[src/rtl/hazard_stall_ctl_if.sv]
// Pipeline-side hazard fields in, stage enable/hold controls and perf counters out.
// master = pipeline driving hazard sources; slave = stall controller.
interface hazard_stall_ctl_if #(
    parameter int CNT_W = 16
);
    logic [2:0]       id_rs;
    logic [2:0]       id_rt;
    logic             id_uses_rs;
    logic             id_uses_rt;
    logic [2:0]       ex_rd;
    logic             ex_memtoreg;
    logic             ex_regwrite;
    logic             br_taken;
    logic             imem_stall;
    logic             dmem_stall;
    logic             dmem_done;
    logic             wb_halt;

    logic             pc_en;
    logic             ifid_en;
    logic             ifid_flush;
    logic             idex_en;
    logic             idex_hold;
    logic             exmem_hold;
    logic             memwb_hold;
    logic             halted;
    logic             mem_timeout;
    logic [CNT_W-1:0] stall_cnt;
    logic [CNT_W-1:0] bubble_cnt;

    modport master (
        output id_rs, id_rt, id_uses_rs, id_uses_rt, ex_rd, ex_memtoreg, ex_regwrite,
               br_taken, imem_stall, dmem_stall, dmem_done, wb_halt,
        input  pc_en, ifid_en, ifid_flush, idex_en, idex_hold, exmem_hold, memwb_hold,
               halted, mem_timeout, stall_cnt, bubble_cnt
    );

    modport slave (
        input  id_rs, id_rt, id_uses_rs, id_uses_rt, ex_rd, ex_memtoreg, ex_regwrite,
               br_taken, imem_stall, dmem_stall, dmem_done, wb_halt,
        output pc_en, ifid_en, ifid_flush, idex_en, idex_hold, exmem_hold, memwb_hold,
               halted, mem_timeout, stall_cnt, bubble_cnt
    );
endinterface

[src/rtl/hazard_stall_ctl.sv]
// Stall/flush controller: Mealy stage controls from load-use, branch, I/D-cache miss and halt.
// Whole pipe freezes while the D-cache misses; saturating stall/bubble counters and a sticky wait timeout.
module hazard_stall_ctl #(
    parameter int CNT_W   = 16,
    parameter int TIMEOUT = 64
) (
    input logic               clk,
    input logic               rst,
    hazard_stall_ctl_if.slave bus
);
    localparam int WAIT_W = $clog2(TIMEOUT + 1);

    typedef enum logic [1:0] {RUN, MEM_WAIT, HALTED} state_t;

    state_t             state;
    state_t             state_nxt;
    logic [WAIT_W-1:0]  wait_cnt;
    logic [CNT_W-1:0]   stall_cnt_q;
    logic [CNT_W-1:0]   bubble_cnt_q;
    logic               mem_timeout_q;

    logic               load_use;
    logic               freeze;
    logic               halt_now;
    logic               bubble_inc;
    logic               pc_en;
    logic               ifid_en;
    logic               ifid_flush;
    logic               idex_en;
    logic               hold;
    logic               halted;

    always_comb begin
        load_use = bus.ex_memtoreg & bus.ex_regwrite &
                   ((bus.id_uses_rs & (bus.id_rs == bus.ex_rd)) |
                    (bus.id_uses_rt & (bus.id_rt == bus.ex_rd)));
        // The completing cycle is not frozen, so a miss of N busy cycles costs exactly N.
        freeze   = (state != HALTED) && !bus.dmem_done &&
                   ((state == MEM_WAIT) || bus.dmem_stall);
        halt_now = (state == HALTED) || (bus.wb_halt && !freeze);
    end

    always_comb begin
        state_nxt = state;
        case (state)
            RUN: begin
                if (halt_now)
                    state_nxt = HALTED;
                else if (bus.dmem_stall && !bus.dmem_done)
                    state_nxt = MEM_WAIT;
            end
            MEM_WAIT: begin
                if (halt_now)
                    state_nxt = HALTED;
                else if (bus.dmem_done)
                    state_nxt = RUN;
            end
            HALTED:  state_nxt = HALTED;
            default: state_nxt = RUN;
        endcase
    end

    always_comb begin
        pc_en      = 1'b0;
        ifid_en    = 1'b0;
        ifid_flush = 1'b0;
        idex_en    = 1'b0;
        hold       = 1'b0;
        halted     = 1'b0;
        bubble_inc = 1'b0;
        if (rst) begin
            pc_en = 1'b0;
        end else if (halt_now) begin
            hold   = 1'b1;
            halted = 1'b1;
        end else if (freeze) begin
            // EX is held, so a pending br_taken survives and is serviced after the freeze.
            hold    = 1'b1;
            idex_en = 1'b1;
        end else if (bus.br_taken) begin
            pc_en      = 1'b1;
            ifid_en    = 1'b1;
            ifid_flush = 1'b1;
        end else if (load_use) begin
            bubble_inc = 1'b1;
        end else if (bus.imem_stall) begin
            ifid_en    = 1'b1;
            ifid_flush = 1'b1;
            idex_en    = 1'b1;
        end else begin
            pc_en   = 1'b1;
            ifid_en = 1'b1;
            idex_en = 1'b1;
        end
    end

    always_ff @(posedge clk) begin
        if (rst) begin
            state         <= RUN;
            wait_cnt      <= '0;
            stall_cnt_q   <= '0;
            bubble_cnt_q  <= '0;
            mem_timeout_q <= 1'b0;
        end else begin
            state <= state_nxt;
            if (freeze && (stall_cnt_q != {CNT_W{1'b1}}))
                stall_cnt_q <= stall_cnt_q + 1'b1;
            if (bubble_inc && (bubble_cnt_q != {CNT_W{1'b1}}))
                bubble_cnt_q <= bubble_cnt_q + 1'b1;
            if ((state != MEM_WAIT) && (state_nxt == MEM_WAIT))
                wait_cnt <= '0;
            else if ((state == MEM_WAIT) && (wait_cnt != WAIT_W'(TIMEOUT)))
                wait_cnt <= wait_cnt + 1'b1;
            if ((state == MEM_WAIT) && (wait_cnt == WAIT_W'(TIMEOUT - 1)))
                mem_timeout_q <= 1'b1;
        end
    end

    assign bus.pc_en       = pc_en;
    assign bus.ifid_en     = ifid_en;
    assign bus.ifid_flush  = ifid_flush;
    assign bus.idex_en     = idex_en;
    assign bus.idex_hold   = hold;
    assign bus.exmem_hold  = hold;
    assign bus.memwb_hold  = hold;
    assign bus.halted      = halted;
    assign bus.mem_timeout = mem_timeout_q;
    assign bus.stall_cnt   = stall_cnt_q;
    assign bus.bubble_cnt  = bubble_cnt_q;
endmodule
[src/flat_wrapper.sv]
// flat-port wrapper written by rule: the top's interface ports become plain ports
module hazard_stall_ctl_flat 
#(
    parameter int CNT_W   = 16,
    parameter int TIMEOUT = 64
)
  (clk, rst, bus_id_rs, bus_id_rt, bus_id_uses_rs, bus_id_uses_rt, bus_ex_rd, bus_ex_memtoreg, bus_ex_regwrite, bus_br_taken, bus_imem_stall, bus_dmem_stall, bus_dmem_done, bus_wb_halt, bus_pc_en, bus_ifid_en, bus_ifid_flush, bus_idex_en, bus_idex_hold, bus_exmem_hold, bus_memwb_hold, bus_halted, bus_mem_timeout, bus_stall_cnt, bus_bubble_cnt);
  hazard_stall_ctl_if #(.CNT_W(CNT_W)) bus_i ();
  input logic clk;
  input logic rst;
  input wire logic [$bits(bus_i.id_rs)-1:0] bus_id_rs;
  input wire logic [$bits(bus_i.id_rt)-1:0] bus_id_rt;
  input wire logic [$bits(bus_i.id_uses_rs)-1:0] bus_id_uses_rs;
  input wire logic [$bits(bus_i.id_uses_rt)-1:0] bus_id_uses_rt;
  input wire logic [$bits(bus_i.ex_rd)-1:0] bus_ex_rd;
  input wire logic [$bits(bus_i.ex_memtoreg)-1:0] bus_ex_memtoreg;
  input wire logic [$bits(bus_i.ex_regwrite)-1:0] bus_ex_regwrite;
  input wire logic [$bits(bus_i.br_taken)-1:0] bus_br_taken;
  input wire logic [$bits(bus_i.imem_stall)-1:0] bus_imem_stall;
  input wire logic [$bits(bus_i.dmem_stall)-1:0] bus_dmem_stall;
  input wire logic [$bits(bus_i.dmem_done)-1:0] bus_dmem_done;
  input wire logic [$bits(bus_i.wb_halt)-1:0] bus_wb_halt;
  output wire logic [$bits(bus_i.pc_en)-1:0] bus_pc_en;
  output wire logic [$bits(bus_i.ifid_en)-1:0] bus_ifid_en;
  output wire logic [$bits(bus_i.ifid_flush)-1:0] bus_ifid_flush;
  output wire logic [$bits(bus_i.idex_en)-1:0] bus_idex_en;
  output wire logic [$bits(bus_i.idex_hold)-1:0] bus_idex_hold;
  output wire logic [$bits(bus_i.exmem_hold)-1:0] bus_exmem_hold;
  output wire logic [$bits(bus_i.memwb_hold)-1:0] bus_memwb_hold;
  output wire logic [$bits(bus_i.halted)-1:0] bus_halted;
  output wire logic [$bits(bus_i.mem_timeout)-1:0] bus_mem_timeout;
  output wire logic [$bits(bus_i.stall_cnt)-1:0] bus_stall_cnt;
  output wire logic [$bits(bus_i.bubble_cnt)-1:0] bus_bubble_cnt;
  assign bus_i.id_rs = bus_id_rs;
  assign bus_i.id_rt = bus_id_rt;
  assign bus_i.id_uses_rs = bus_id_uses_rs;
  assign bus_i.id_uses_rt = bus_id_uses_rt;
  assign bus_i.ex_rd = bus_ex_rd;
  assign bus_i.ex_memtoreg = bus_ex_memtoreg;
  assign bus_i.ex_regwrite = bus_ex_regwrite;
  assign bus_i.br_taken = bus_br_taken;
  assign bus_i.imem_stall = bus_imem_stall;
  assign bus_i.dmem_stall = bus_dmem_stall;
  assign bus_i.dmem_done = bus_dmem_done;
  assign bus_i.wb_halt = bus_wb_halt;
  assign bus_pc_en = bus_i.pc_en;
  assign bus_ifid_en = bus_i.ifid_en;
  assign bus_ifid_flush = bus_i.ifid_flush;
  assign bus_idex_en = bus_i.idex_en;
  assign bus_idex_hold = bus_i.idex_hold;
  assign bus_exmem_hold = bus_i.exmem_hold;
  assign bus_memwb_hold = bus_i.memwb_hold;
  assign bus_halted = bus_i.halted;
  assign bus_mem_timeout = bus_i.mem_timeout;
  assign bus_stall_cnt = bus_i.stall_cnt;
  assign bus_bubble_cnt = bus_i.bubble_cnt;
  hazard_stall_ctl #(.CNT_W(CNT_W), .TIMEOUT(TIMEOUT)) u_core (.clk(clk), .rst(rst), .bus(bus_i));
endmodule
[config.mk]
export PLATFORM = ihp-sg13g2
export DESIGN_NAME = hazard_stall_ctl_flat
export DESIGN_NICKNAME = d
export VERILOG_FILES = /design/src/rtl/hazard_stall_ctl_if.sv /design/src/rtl/hazard_stall_ctl.sv /design/src/flat_wrapper.sv
export SDC_FILE = /design/constraint.sdc
export NUM_CORES = 1
export LEC_CHECK = 0
export ABC_AREA = 1
export BUFFER_PORTS_ARGS = -buffer_cell sg13g2_buf_4
export CAP_MARGIN = 20
export CORE_AREA = 25 25 128 141
export DETAILED_ROUTE_END_ITERATION = 7
export DIE_AREA = 0 0 153 166
export GPL_TIMING_DRIVEN = 0
export PLACE_DENSITY = 0.67
export SLEW_MARGIN = 5
export SYNTH_ARGS = -nofsm -noshare
export SYNTH_HDL_FRONTEND = slang
export SYNTH_SLANG_ARGS = --single-unit
[constraint.sdc]
create_clock -name clk -period 2 [get_ports clk]
set_input_delay 0.1 -clock clk [delete_from_list [all_inputs] [get_ports clk]]
set_output_delay 0.1 -clock clk [all_outputs]
set_load 0.03 [all_outputs]
* Word level (Yosys, flattened, before mapping)
Cells that the tools add are included.
** Storage, ports and cells
- Bits in registers :: 42
- Latch bits :: 0
- Memory bits (writable) :: 0
- ROM bits :: 0
- Input port bits :: 20
- Logic and storage cells :: 75
- Memories kept :: 0
** Cells by class
- Add/sub/neg operators :: 3
- $mul :: 0
- Div/mod/pow operators :: 0
- Magnitude comparators :: 0
- Equality and inequality tests :: 11
- Shift-type cells :: 0
- Mux-type cells :: 36
- Bitwise logic cells :: 5
- Reductions and logical operators :: 15
** Operators by type and width (number)
- 16-bit by 1-bit adder with 16-bit output (second input constant) :: 2
- 16-bit inequality test (second input constant) :: 2
- 1-bit 2-to-1 mux :: 31
- 1-bit logical AND :: 9
- 2-bit 2-to-1 mux :: 4
- 7-bit by 1-bit adder with 7-bit output (second input constant) :: 1
- 7-bit by 6-bit == test with 1-bit output (second input constant) :: 1
- 7-bit inequality test (second input constant) :: 1
- 3-bit == test :: 2
- 2-bit one-hot mux with 3 select lines :: 1
- 1-bit AND :: 4
- 2-bit by 1-bit == test with 1-bit output (second input constant) :: 2
- 2-bit == test (second input constant) :: 1
- 1-bit logical NOT :: 2
- 2-bit logical NOT :: 1
- 1-bit logical OR :: 2
- 2-bit by 1-bit inequality test with 1-bit output (second input constant) :: 1
- 2-bit inequality test (second input constant) :: 1
- 2-bit OR reduction :: 1
- 1-bit OR :: 1

* Logic depth before layout (Yosys ltp)
Gate-level depths: netlist (run 1).
- Word-level depth :: 11
- Gate-level depth with buffers :: 12
- Depth with buffers taken out :: 12

* Least setup slack after synthesis (run 1)
OpenSTA, ideal clock, no wires.
- Kind :: reg2reg
- From :: register u_core.bubble_cnt_q[1], in the netlist u_core.bus.bubble_cnt[1]
- To :: register u_core.bubble_cnt_q[12], in the netlist u_core.bus.bubble_cnt[12]
- Library setup time :: 0.118 ns
- Data arrival time :: 1.452 ns
- Required time :: 1.882 ns
- Slack :: 0.430 ns
- Stages on the path, launching flop included :: 12
- Path through :: dfrbpq_1 > nand3_1 > nor3_2 > nand4_1 > nor2_2 > nand3_1 > nor3_2 > nand3_1 > buf_4 > nand3_1 > nand2_2 > nor2_2
** Between the ends
- Longest elaborated chain between the ends :: 2
- Elaborated cells between the ends (all ways) :: 3
- Those cells by class :: 1 x add/sub; 1 x eq/ne; 1 x reduce/logical
** RTL lines
- from (decl) :: line hazard_stall_ctl.sv:19 : logic [CNT_W-1:0] bubble_cnt_q;
- from (signal assigned) :: line hazard_stall_ctl.sv:109 : bubble_cnt_q <= bubble_cnt_q + 1'b1;
- parallel branches: the longest is 2 deep, another holds 16-bit by 1-bit adder with 16-bit output
Several ways; the timed one is not identified.
A chain may end at the register's enable or synchronous reset.

* Worst setup path in the final report (run 1)
- From :: register u_core.stall_cnt_q[0], in the netlist u_core.bus.stall_cnt[0]
- To :: register u_core.stall_cnt_q[8], in the netlist u_core.bus.stall_cnt[8]
** Between the ends
- Longest elaborated chain between the ends :: 2
- Elaborated cells between the ends (all ways) :: 3
- Those cells by class :: 1 x add/sub; 1 x eq/ne; 1 x reduce/logical
** RTL lines
- from (decl) :: line hazard_stall_ctl.sv:18 : logic [CNT_W-1:0] stall_cnt_q;
- from (signal assigned) :: line hazard_stall_ctl.sv:107 : stall_cnt_q <= stall_cnt_q + 1'b1;
- parallel branches: the longest is 2 deep, another holds 16-bit by 1-bit adder with 16-bit output
Several ways; the timed one is not identified.

==> Implementation_results.wiki, run 1 <==
{| class="wikitable"
! Metric !! Value
|-
| Most area-consuming cells after synthesis || dfrbpq_1 (46%), nand2_1 (8.5%), a21oi_1 (7.6%), nand3_1 (6.6%), inv_1 (6.0%)
|-
| Die height || 166 um
|-
| Tapcells inserted || 0
|-
| Ratio of cells with drive above 1 in the final layout || 19.1%
|-
| Synthesized cell area || about 4500 um^2
|-
| Worst hold path class || in2reg
|-
| Number of setup violations in the final report || 0
|-
| Post-CTS clock slew at the launch and capture registers of the worst setup and hold paths || about 0.050 ns
|-
| Largest vdd supply drop || 3580 uV
|-
| Number of CTS-inserted buffers || 9
|-
| Internal reg-to-reg setup slack || 0.18 ns
|-
| Worst hold path cell count || 4
|-
| Leakage power || 375 nW
|-
| CP Class || reg2reg
|-
| Largest driver fanout on the critical path || 8
|-
| Number of antenna-violating nets in the routed design || 0
|-
| Worst setup slack after layout || approximately 0.18 ns
|-
| DRC Markers || 0
|-
| Setup crit end kind || register
|-
| Number of max-fanout violations in the final report || 0
|-
| Run status || complete, no violations
|-
| Area enclosed by the die boundary || 25400 um^2
|-
| Largest net degree at the start of global routing || 9
|-
| First-pass GRT wire length || 14700 um
|-
| All-Layer GR Usage || just over 5%
|-
| FF-to-FF path depth || 13
|-
| Dpl cell area || around 5700 um^2
|-
| Number of distinct library cell variants in the gate-level netlist after synthesis || 25
|-
| # H-tree levels || 3
|-
| Critical register-to-register path endpoint || u_core.bus.stall_cnt[8]$_SDFFE_PP0P_
|-
| Worst endpoint required time || 2.11 ns
|-
| Worst Hold Endpoint || u_core.state[0]$_SDFF_PP0_
|-
| Clock sinks || 42
|-
| Layout overhead on the synthesized area || 32.2%
|-
| Yosys top cell area share || 45.6%
|-
| Antenna cells || 0
|-
| Standard-cell row count || 30
|-
| Startpoint kind of the worst setup timing path || register
|-
| Fraction of the yosys area taken by sequential cells || 45.6%
|-
| Cell Pwr Density || 279 nW/um^2
|-
| Setup repair after global routing missed its margin || yes
|-
| HPWL reported at the end of detailed placement || 7440 um
|-
| Cells after synthesis || 336
|-
| Worst slew pin tran || 0.226 ns
|-
| Slew Limit Fails || 0
|-
| Clock skew after layout || 0.00322 ns
|-
| # IOs || 61
|-
| Most frequent cells in the layout || buf_4 (73), inv_1 (56), nand2_1 (53)
|-
| Routed wirelength normalized by instance count || 19.5 um
|-
| Hold path startpoint || bus_dmem_done
|-
| Die W || 153 um
|-
| Fin. Hold Viols || 0
|-
| Cell taking the most area after synthesis || dfrbpq_1
|-
| Post-Layout Inst Area || 5960 um^2
|-
| Number of antenna violations at the first check in global routing || 0
|-
| Final weighted congestion in routability-driven placement || 0.518
|-
| Vias post-DR || ~2400
|-
| Post-placement setup slack || between 0.1 and 0.15 ns
|-
| Total Routed Length || approximately 9100 um
|-
| Final cycle utilization of the critical path || around nine tenths
|-
| Clock latency of the later-clocked register in the worst-skew pair || 0.23 ns
|-
| Root Buffer Master || buf_4
|-
| Filler cell count || 706
|-
| Clock Tree Buf Depth || 2
|-
| Fmax achieved || 548 MHz
|-
| Total Negative Setup Slacks || 0 ns
|-
| Via count of the first global-routing pass || 2367
|-
| Most frequent standard cell in the layout excluding fill and tap cells || buf_4
|-
| Number of synthesized register bits || 42
|-
| Max transition margin || 91.0%
|-
| First-pass detailed-route iteration total || 4
|-
| Total number of yosys warnings || 1
|-
| Data arrival at the endpoint of the critical path || between 1.5 and 2 ns
|-
| Initial core utilization || 38.9%
|-
| Per-cell via count in the routed design || 5.04
|-
| Nets || 483
|-
| Reg-to-reg critical path startpoint || u_core.bus.stall_cnt[0]$_SDFFE_PP0P_
|-
| Number of maximum-capacitance constraint violations || 0
|-
| DRC marker count from the first detailed-route iteration || 110
|-
| Final worst hold slack || approximately 0.11 ns
|-
| Time the worst path needs with I/O delays and setup || 1.82 ns
|-
| IO buf count || 59
|-
| Synthesized area per cell || 13.4 um^2
|-
| Remaining Overflow, GRT || 0
|-
| Core Footprint || 11600 um^2
|-
| TritonCTS clock tree || built
|}
-- stage by stage --
step | power, mW | cells | utilization (%)
3_3_place_gp | 1.29 | 436 | 48.9
6_report | 1.66 | 467 | 51.4
3_5_place_dp | 1.30 | 445 | 49.4
4_1_cts | 1.67 | 460 | 50.8
5_1_grt | 1.72 | 467 | 51.4
2_1_floorplan | 1.24 | 377 | -
-- repair_timing --
| item | CTS | global route |
|---|---|---|
| gates resized for setup | 0 | 4 |
| hold buffers | 0 | 0 |
| endpoints found under the setup margin | 0 | 20 |
| setup buffers | 0 | 7 |
-- cells in the mapped netlist (all sizes together) --
library cell	n
dfrbpq	42
or2	1
nor2	40
nand2b	5
o21ai	6
nor2b	14
buf	11
xnor2	12
nor3	17
nand3b	1
nand2	57
and3	1
tiehi	1
nand4	5
inv	50
nor4	1
and2	1
nand3	33
a21oi	38
-- cell type report --
cell class / instances / area (um^2) / share of cell area, %
Clock inverter: 6 / 32.7 / 0.548
Tie cell: 42 / 305 / 5.11
Timing Repair Buffer: 75 / 983 / 16.5
Sequential cell: 42 / 2060 / 34.6
Inverter: 50 / 272 / 4.56
Multi-Input combinational cell: 232 / 2070 / 34.7
Clock buffer: 9 / 131 / 2.19
Buffer: 11 / 109 / 1.83
-- power breakdown --
group | switching (mW) | internal, mW | total, mW
combinational | 0.0751 | 0.0555 | 0.131
sequential | 0.00606 | 1.14 | 1.15
clock | 0.207 | 0.175 | 0.382
total | 0.288 | 1.37 | 1.66
-- worst max path at each step --
stage / from / slack, ns / cells after the start / to
6_report: u_core.bus.stall_cnt[0]$_SDFFE_PP0P_ / 0.18 / 13 / u_core.bus.stall_cnt[8]$_SDFFE_PP0P_
5_1_grt: u_core.bus.stall_cnt[0]$_SDFFE_PP0P_ / -0.01 / 13 / u_core.bus.stall_cnt[8]$_SDFFE_PP0P_
4_1_cts: u_core.bus.bubble_cnt[1]$_SDFFE_PP0P_ / 0.06 / 12 / u_core.bus.bubble_cnt[12]$_SDFFE_PP0P_
3_5_place_dp: u_core.bus.stall_cnt[0]$_SDFFE_PP0P_ / 0.12 / 13 / u_core.bus.stall_cnt[8]$_SDFFE_PP0P_
3_3_place_gp: u_core.bus.stall_cnt[0]$_SDFFE_PP0P_ / 0.29 / 12 / u_core.bus.stall_cnt[8]$_SDFFE_PP0P_
2_1_floorplan: u_core.bus.bubble_cnt[1]$_SDFFE_PP0P_ / 0.43 / 11 / u_core.bus.bubble_cnt[12]$_SDFFE_PP0P_
-- sequential cells by signal (all words and copies together) (netlist names) --
signal	cells
u_core.bus.bubble_cnt	16
u_core.state	2
u_core.bus.mem_timeout	1
u_core.wait_cnt	7
u_core.bus.stall_cnt	16
-- layer usage --
| metal | global-route usage (%) | vias to the layer above | wire length [um] |
|---|---|---|---|
| Metal5 | 0 | - | 14 |
| Metal4 | 0 | 2 | 85 |
| Metal3 | 7.79 | 23 | 3860 |
| Metal2 | 13.1 | 1007 | 5140 |
| Metal1 | - | 1320 | - |
-- worst max-delay path, cell delays in order, from the launching register on --
cell	delay, ns
dfrbpq_2	0.23
nand2_2	0.08
nor3_2	0.15
nand4_1	0.19
nor3_2	0.17
nand4_1	0.22
nor2b_2	0.09
nand3_1	0.09
buf_4	0.11
buf_4	0.08
buf_2	0.11
nand2_1	0.05
nand2_1	0.06
a21oi_1	0.07
-- cells by family (layout without fill, tap and decap cells) --
logic type	Yosys count	in the layout	synth area share, %
AO/OA/AOI/OAI	44	44	8.85
XOR/XNOR	12	12	3.86
AND/OR/NAND/NOR	176	176	33.2
other	1	42	0.161
flip-flops	42	42	45.6
buffers and inverters	61	151	8.33
(Power assumes the default switching activity.)
==> run 2: changes to the inputs <==
--- a/config.mk
+++ b/config.mk
@@ -6,13 +6,13 @@
 export NUM_CORES = 1
 export LEC_CHECK = 0
 export ABC_AREA = 1
-export BUFFER_PORTS_ARGS = -buffer_cell sg13g2_buf_4
+export BUFFER_PORTS_ARGS = -buffer_cell sg13g2_buf_2
 export CAP_MARGIN = 20
 export CORE_AREA = 25 25 128 141
 export DETAILED_ROUTE_END_ITERATION = 7
 export DIE_AREA = 0 0 153 166
 export GPL_TIMING_DRIVEN = 0
-export PLACE_DENSITY = 0.67
+export PLACE_DENSITY_LB_ADDON = 0.08
 export SLEW_MARGIN = 5
 export SYNTH_ARGS = -nofsm -noshare
 export SYNTH_HDL_FRONTEND = slang
==> Implementation_results.wiki, run 2 (same netlist as run 1, synthesis figures left out) <==
{| class="wikitable"
! Metric !! Value
|-
| First-pass detailed-route iteration total || 4 (unchanged)
|-
| Clock latency of the later-clocked register in the worst-skew pair || 0.23 ns (about the same)
|-
| Worst endpoint required time || 2.11 ns (about the same)
|-
| Post-CTS clock slew at the launch and capture registers of the worst setup and hold paths || 0.05 ns (about the same)
|-
| Per-cell via count in the routed design || 4.98 (was 5.04)
|-
| Vias post-DR || 2330 (was 2352)
|-
| Number of setup violations in the final report || 0 (unchanged)
|-
| Routed wirelength normalized by instance count || 20.2 um (was 19.5 um)
|-
| DRC Markers || 0 (unchanged)
|-
| Setup repair after global routing missed its margin || no (was yes)
|-
| Largest stage delay on the critical path || 0.22 ns (was 0.23 ns)
|-
| Tapcells inserted || 0 (unchanged)
|-
| Standard-cell row count || 30 (unchanged)
|-
| Nets || 484 (was 483)
|-
| # H-tree levels || 3 (unchanged)
|-
| Number of max-fanout violations in the final report || 0 (unchanged)
|-
| Remaining Overflow, GRT || 0 (unchanged)
|-
| Largest net degree at the start of global routing || 9 (unchanged)
|-
| Number of CTS-inserted buffers || 9 (unchanged)
|-
| Data arrival at the endpoint of the critical path || 1.95 ns (was 1.93 ns)
|-
| Largest driver fanout on the critical path || 8 (unchanged)
|-
| Final weighted congestion in routability-driven placement || 0.516 (was 0.518)
|-
| Worst setup slack after layout || 0.160 ns (was 0.176 ns)
|-
| Setup crit end kind || register (unchanged)
|-
| Area enclosed by the die boundary || 25400 um^2 (unchanged)
|-
| Cell-by-cell listing of the critical path || nand3_1, nor3_2, nand4_1, buf_4, nor2_2, nand3_1, nor3_2, nand3_1, buf_4, buf_1, nand3_1, nand2_2, nor2_2 (was nand2_2, nor3_2, nand4_1, nor3_2, nand4_1, nor2b_2, nand3_1, buf_4, buf_4, buf_2, nand2_1, nand2_1, a21oi_1)
|-
| Root Buffer Master || buf_4 (unchanged)
|-
| Via count of the first global-routing pass || 2345 (was 2367)
|-
| Total Routed Length || 9430 um (was 9090 um)
|-
| Clock Tree Buf Depth || 2 (unchanged)
|-
| Die height || 166 um (unchanged)
|-
| Run status || complete, no violations (unchanged)
|-
| Largest vdd supply drop || 3550 uV (was 3580 uV)
|-
| Fmax achieved || 543 MHz (was 548 MHz)
|-
| Most frequent cells in the layout || buf_2 (60), inv_1 (56), nand2_1 (53) (was buf_4 (73), inv_1 (56), nand2_1 (53))
|-
| Final cycle utilization of the critical path || 92.0% (was 91.2%)
|-
| Final instance count without filler cells || 468 (was 467)
|-
| CP top delay family || simple AND/OR/NAND/NOR gates (unchanged)
|-
| Total Negative Setup Slacks || 0 ns (unchanged)
|-
| Initial core utilization || 38.9% (unchanged)
|-
| Cell mode on critical path || nand3_1
|-
| Worst Path Buf+Inv || 3 (unchanged)
|-
| Post-placement setup slack || 0.0595 ns (was 0.122 ns)
|-
| Time the worst path needs with I/O delays and setup || 1.84 ns (was 1.82 ns)
|-
| Hold-fix buffer count after cts || 0 (unchanged)
|-
| Leakage power || 382 nW (was 375 nW)
|-
| Worst hold path class || in2reg (unchanged)
|-
| Startpoint kind of the worst setup timing path || register (unchanged)
|-
| # IOs || 61 (unchanged)
|-
| Core Footprint || 11600 um^2 (unchanged)
|-
| Critical Path Slowest Stage Cell || dfrbpq_1 (was dfrbpq_2)
|-
| HPWL reported at the end of detailed placement || 7590 um (was 7440 um)
|-
| TritonCTS clock tree || built (unchanged)
|-
| IO buf count || 59 (unchanged)
|-
| Most frequent standard cell in the layout excluding fill and tap cells || buf_2 (was buf_4)
|-
| Number of maximum-capacitance constraint violations || 0 (unchanged)
|-
| Clock sinks || 42 (unchanged)
|-
| Slew Limit Fails || 0 (unchanged)
|-
| Antenna cells || 0 (unchanged)
|-
| CP Class || reg2reg (unchanged)
|-
| Fin. Hold Viols || 0 (unchanged)
|-
| Number of antenna-violating nets in the routed design || 0 (unchanged)
|-
| Final worst hold slack || 0.0984 ns (was 0.107 ns)
|-
| Number of placed instances, taps included || 445 (unchanged)
|-
| Layout overhead on the synthesized area || 25.2% (was 32.2%)
|-
| Cell Pwr Density || 291 nW/um^2 (was 279 nW/um^2)
|-
| Worst slew pin tran || 0.215 ns (was 0.226 ns)
|-
| All-Layer GR Usage || 5.19% (was 5.08%)
|-
| Ratio of cells with drive above 1 in the final layout || 18.6% (was 19.1%)
|-
| Internal reg-to-reg setup slack || 0.16 ns (was 0.18 ns)
|-
| Die W || 153 um (unchanged)
|-
| Number of antenna violations at the first check in global routing || 0 (unchanged)
|-
| Clock skew after layout || 0.00417 ns (was 0.00322 ns)
|-
| Max transition margin || 91.4% (was 91.0%)
|-
| First-pass GRT wire length || 14800 um (was 14700 um)
|-
| DRC marker count from the first detailed-route iteration || 108 (was 110)
|}
[run 2: cell count changes in the layout (fill, tap and decap cells not counted), sizes merged]
cell  before  now
buf       95   96
[run 2: path summary, 6_finish.rpt]
check                                         from                                endpoint  cells past startpoint
min reg2reg             u_core.state[0]$_SDFF_PP0_              u_core.state[1]$_SDFF_PP0_                      1
max reg2reg  u_core.bus.bubble_cnt[0]$_SDFFE_PP0P_  u_core.bus.bubble_cnt[12]$_SDFFE_PP0P_                     13
min                                  bus_dmem_done              u_core.state[0]$_SDFF_PP0_                      4
max          u_core.bus.bubble_cnt[0]$_SDFFE_PP0P_  u_core.bus.bubble_cnt[12]$_SDFFE_PP0P_                     13
[run 2: where the power goes]
| group | total (mW) | internal (mW) | switching [mW] |
|---|---|---|---|
| registers | 1.15 | 1.14 | 0.00555 |
| clock network | 0.377 | 0.174 | 0.203 |
| logic | 0.116 | 0.0414 | 0.0745 |
[run 2: repair_timing]
item / CTS / global route
resized for setup: 0 / 3
setup buffers: 0 / 8
setup endpoints to repair: 0 / 20
[run 2: worst min-delay path, cell delays in order]
cell	delay (ns)
buf_2	0.05
inv_1	0.04
nand2_1	0.04
a21oi_1	0.05
[run 2: per-stage QoR]
step                cell area, um^2  util, %  total power, mW
detailed placement             5410     46.7             1.28
global placement               5340     46.1             1.28
finish                         5650     48.7             1.64
global route                   5650     48.7             1.72
CTS                            5570     48.1             1.67
floorplan                      4810        -             1.24
[run 2: cell type report]
| class | count | area, um^2 |
|---|---|---|
| Fill cell | 741 | 5950 |
| Multi-Input combinational cell | 232 | 2070 |
| Sequential cell | 42 | 2060 |
| Timing Repair Buffer | 76 | 668 |
| Tie cell | 42 | 305 |
| Inverter | 50 | 272 |
| Clock buffer | 9 | 131 |
| Buffer | 11 | 109 |
| Clock inverter | 6 | 32.7 |
[run 2: layer usage]
metal / GRT usage, % / wire, um / share of wire (%)
Metal2: 13.9 / 5420 / 58
Metal3: 7.58 / 3800 / 40
Metal4: 0 / 196 / 2.1
Metal5: 0 / 13 / 0.14
==> run 3: changes to the inputs <==
==> constraint.sdc (replaced) <==
create_clock -name clk -period 1.7 [get_ports clk]
set_input_delay 0.085 -clock clk [delete_from_list [all_inputs] [get_ports clk]]
set_output_delay 0.085 -clock clk [all_outputs]
set_load 0.02 [all_outputs]
==> Implementation_results.wiki, run 3 (same netlist as run 1, synthesis figures left out) <==
{| class="wikitable"
! Metric !! Value
|-
| CP Class || reg2reg (unchanged)
|-
| Number of antenna violations at the first check in global routing || 0 (unchanged)
|-
| Fin. Hold Viols || 0 (unchanged)
|-
| Run status || complete, no violations (unchanged)
|-
| DRC marker count from the first detailed-route iteration || 148 (was 108)
|-
| Die height || 166 um (unchanged)
|-
| Largest driver fanout on the critical path || 7 (was 8)
|-
| Total Routed Length || 10100 um (was 9430 um)
|-
| Final worst hold slack || 0.0837 ns (was 0.0984 ns)
|-
| Number of CTS-inserted buffers || 9 (unchanged)
|-
| Clock Tree Buf Depth || 2 (unchanged)
|-
| Most frequent standard cell in the layout excluding fill and tap cells || buf_2 (unchanged)
|-
| Die W || 153 um (unchanged)
|-
| Area occupied by multi-input gates || 2170 um^2 (was 2070 um^2)
|-
| TritonCTS clock tree || built (unchanged)
|-
| Number of antenna-violating nets in the routed design || 0 (unchanged)
|-
| Via count of the first global-routing pass || 2433 (was 2345)
|-
| Worst hold path class || in2reg (unchanged)
|-
| Worst slew pin tran || 0.222 ns (was 0.215 ns)
|-
| Final cycle utilization of the critical path || 97.0% (was 92.0%)
|-
| Startpoint kind of the worst setup timing path || register (unchanged)
|-
| Clock skew after layout || 0.00570 ns (was 0.00417 ns)
|-
| Largest net degree at the start of global routing || 9 (unchanged)
|-
| Slew Limit Fails || 0 (unchanged)
|-
| Sequential cell area in the final layout || 2070 um^2 (was 2060 um^2)
|-
| Standard-cell row count || 30 (unchanged)
|-
| First-pass detailed-route iteration total || 4 (unchanged)
|-
| Vias post-DR || 2488 (was 2330)
|-
| Setup repair after global routing missed its margin || yes (was no)
|-
| Internal reg-to-reg setup slack || 0.05 ns (was 0.16 ns)
|-
| Clock sinks || 42 (unchanged)
|-
| Leakage power || 362 nW (was 382 nW)
|-
| Filler cell count || 709 (was 741)
|-
| Ratio of cells with drive above 1 in the final layout || 24.5% (was 18.6%)
|-
| Remaining Overflow, GRT || 0 (unchanged)
|-
| Tapcells inserted || 0 (unchanged)
|-
| Number of max-fanout violations in the final report || 0 (unchanged)
|-
| First-pass GRT wire length || 15300 um (was 14800 um)
|-
| Per-cell via count in the routed design || 4.95 (was 4.98)
|-
| Max transition margin || 91.2% (was 91.4%)
|-
| Root Buffer Master || buf_4 (unchanged)
|-
| HPWL reported at the end of detailed placement || 7590 um (unchanged)
|-
| # IOs || 61 (unchanged)
|-
| Core Footprint || 11600 um^2 (unchanged)
|-
| Post-CTS clock slew at the launch and capture registers of the worst setup and hold paths || 0.05 ns (about the same)
|-
| Routed wirelength normalized by instance count || 20.0 um (was 20.2 um)
|-
| Data arrival at the endpoint of the critical path || 1.75 ns (was 1.95 ns)
|-
| Final design utilization || 52.7% (was 48.7%)
|-
| All-Layer GR Usage || 5.33% (was 5.19%)
|-
| Area enclosed by the die boundary || 25400 um^2 (unchanged)
|-
| Time the worst path needs with I/O delays and setup || 1.65 ns (was 1.84 ns)
|-
| Layout overhead on the synthesized area || 35.6% (was 25.2%)
|-
| Cell Pwr Density || 317 nW/um^2 (was 291 nW/um^2)
|-
| Nets || 519 (was 484)
|-
| Setup crit end kind || register (unchanged)
|-
| # H-tree levels || 3 (unchanged)
|-
| Clock latency of the later-clocked register in the worst-skew pair || 0.23 ns (about the same)
|-
| Worst endpoint required time || 1.80 ns (was 2.11 ns)
|-
| IO buf count || 59 (unchanged)
|-
| Fmax achieved || 607 MHz (was 543 MHz)
|-
| Initial core utilization || 38.9% (unchanged)
|-
| Number of maximum-capacitance constraint violations || 0 (unchanged)
|-
| Antenna cells || 0 (unchanged)
|-
| DRC Markers || 0 (unchanged)
|-
| Largest vdd supply drop || 7330 uV (was 3550 uV)
|-
| Final weighted congestion in routability-driven placement || 0.516 (unchanged)
|-
| Most frequent cells in the layout || buf_2 (62), inv_1 (53), buf_1 (51) (was buf_2 (60), inv_1 (56), nand2_1 (53))
|-
| Number of setup violations in the final report || 0 (unchanged)
|}
==> run 3: per-layer routing <==
layer	vias up	track usage, %	routed length [um]
Metal5	-	0	0
Metal2	1041	14.4	5740
Metal3	51	7.69	3990
Metal4	0	0	315
Metal1	1396	-	-
==> run 3: final cells by class <==
class,instances,area share [%]
Clock inverter,6,0.534
Multi-Input combinational cell,232,35.5
Clock buffer,9,2.14
Inverter,50,4.54
Buffer,10,1.54
Timing Repair Buffer,112,16.9
Tie cell,42,4.99
Sequential cell,42,33.8
==> run 3: timing repair <==
action / in CTS / in global routing
hold buffers: 0 / 0
pin swaps: 8 / 20
endpoints found under the setup margin: 26 / 32
gates resized for setup: 7 / 43
setup buffers: 22 / 30
==> run 3: critical path: stages (launching register included) <==
cell,delay (ns)
dfrbpq_2,0.21
nand2_2,0.07
nor3_2,0.09
buf_1,0.09
nand4_1,0.14
nor3_2,0.16
nand4_1,0.17
nor2b_2,0.08
nand3_1,0.10
buf_4,0.10
buf_8,0.08
nand2_2,0.09
nand2_1,0.07
a21oi_1,0.07
==> run 3: path summary, 6_finish.rpt <==
path / start / endpoint / cells past startpoint
setup / recovery: u_core.bus.stall_cnt[1]$_SDFFE_PP0P_ / u_core.bus.stall_cnt[11]$_SDFFE_PP0P_ / 13
hold / removal: bus_dmem_done / u_core.state[0]$_SDFF_PP0_ / 4
setup reg to reg: u_core.bus.stall_cnt[1]$_SDFFE_PP0P_ / u_core.bus.stall_cnt[11]$_SDFFE_PP0P_ / 13
hold reg to reg: u_core.state[0]$_SDFF_PP0_ / u_core.state[1]$_SDFF_PP0_ / 1
==> run 3: metrics by stage <==
stage                     setup TNS (ns)  total power, mW  setup WS [ns]  cells  area [um^2]
after floorplan                        0             1.45          0.175    377         4810
after global placement            -0.568             1.50        -0.0686    436         5340
after detailed placement           -3.73             1.50         -0.241    445         5410
after CTS                              0             1.96        0.00432    482         5760
after global routing              -0.877             2.02        -0.0775    503         6110
final                                  0             1.94         0.0517    503         6110
==> run 3: report_power, final <==
part | internal [mW] | total, mW | switching [mW]
sequential | 1.35 | 1.35 | 0.00552
combinational | 0.0522 | 0.139 | 0.0872
clock | 0.205 | 0.449 | 0.243
total | 1.60 | 1.94 | 0.336
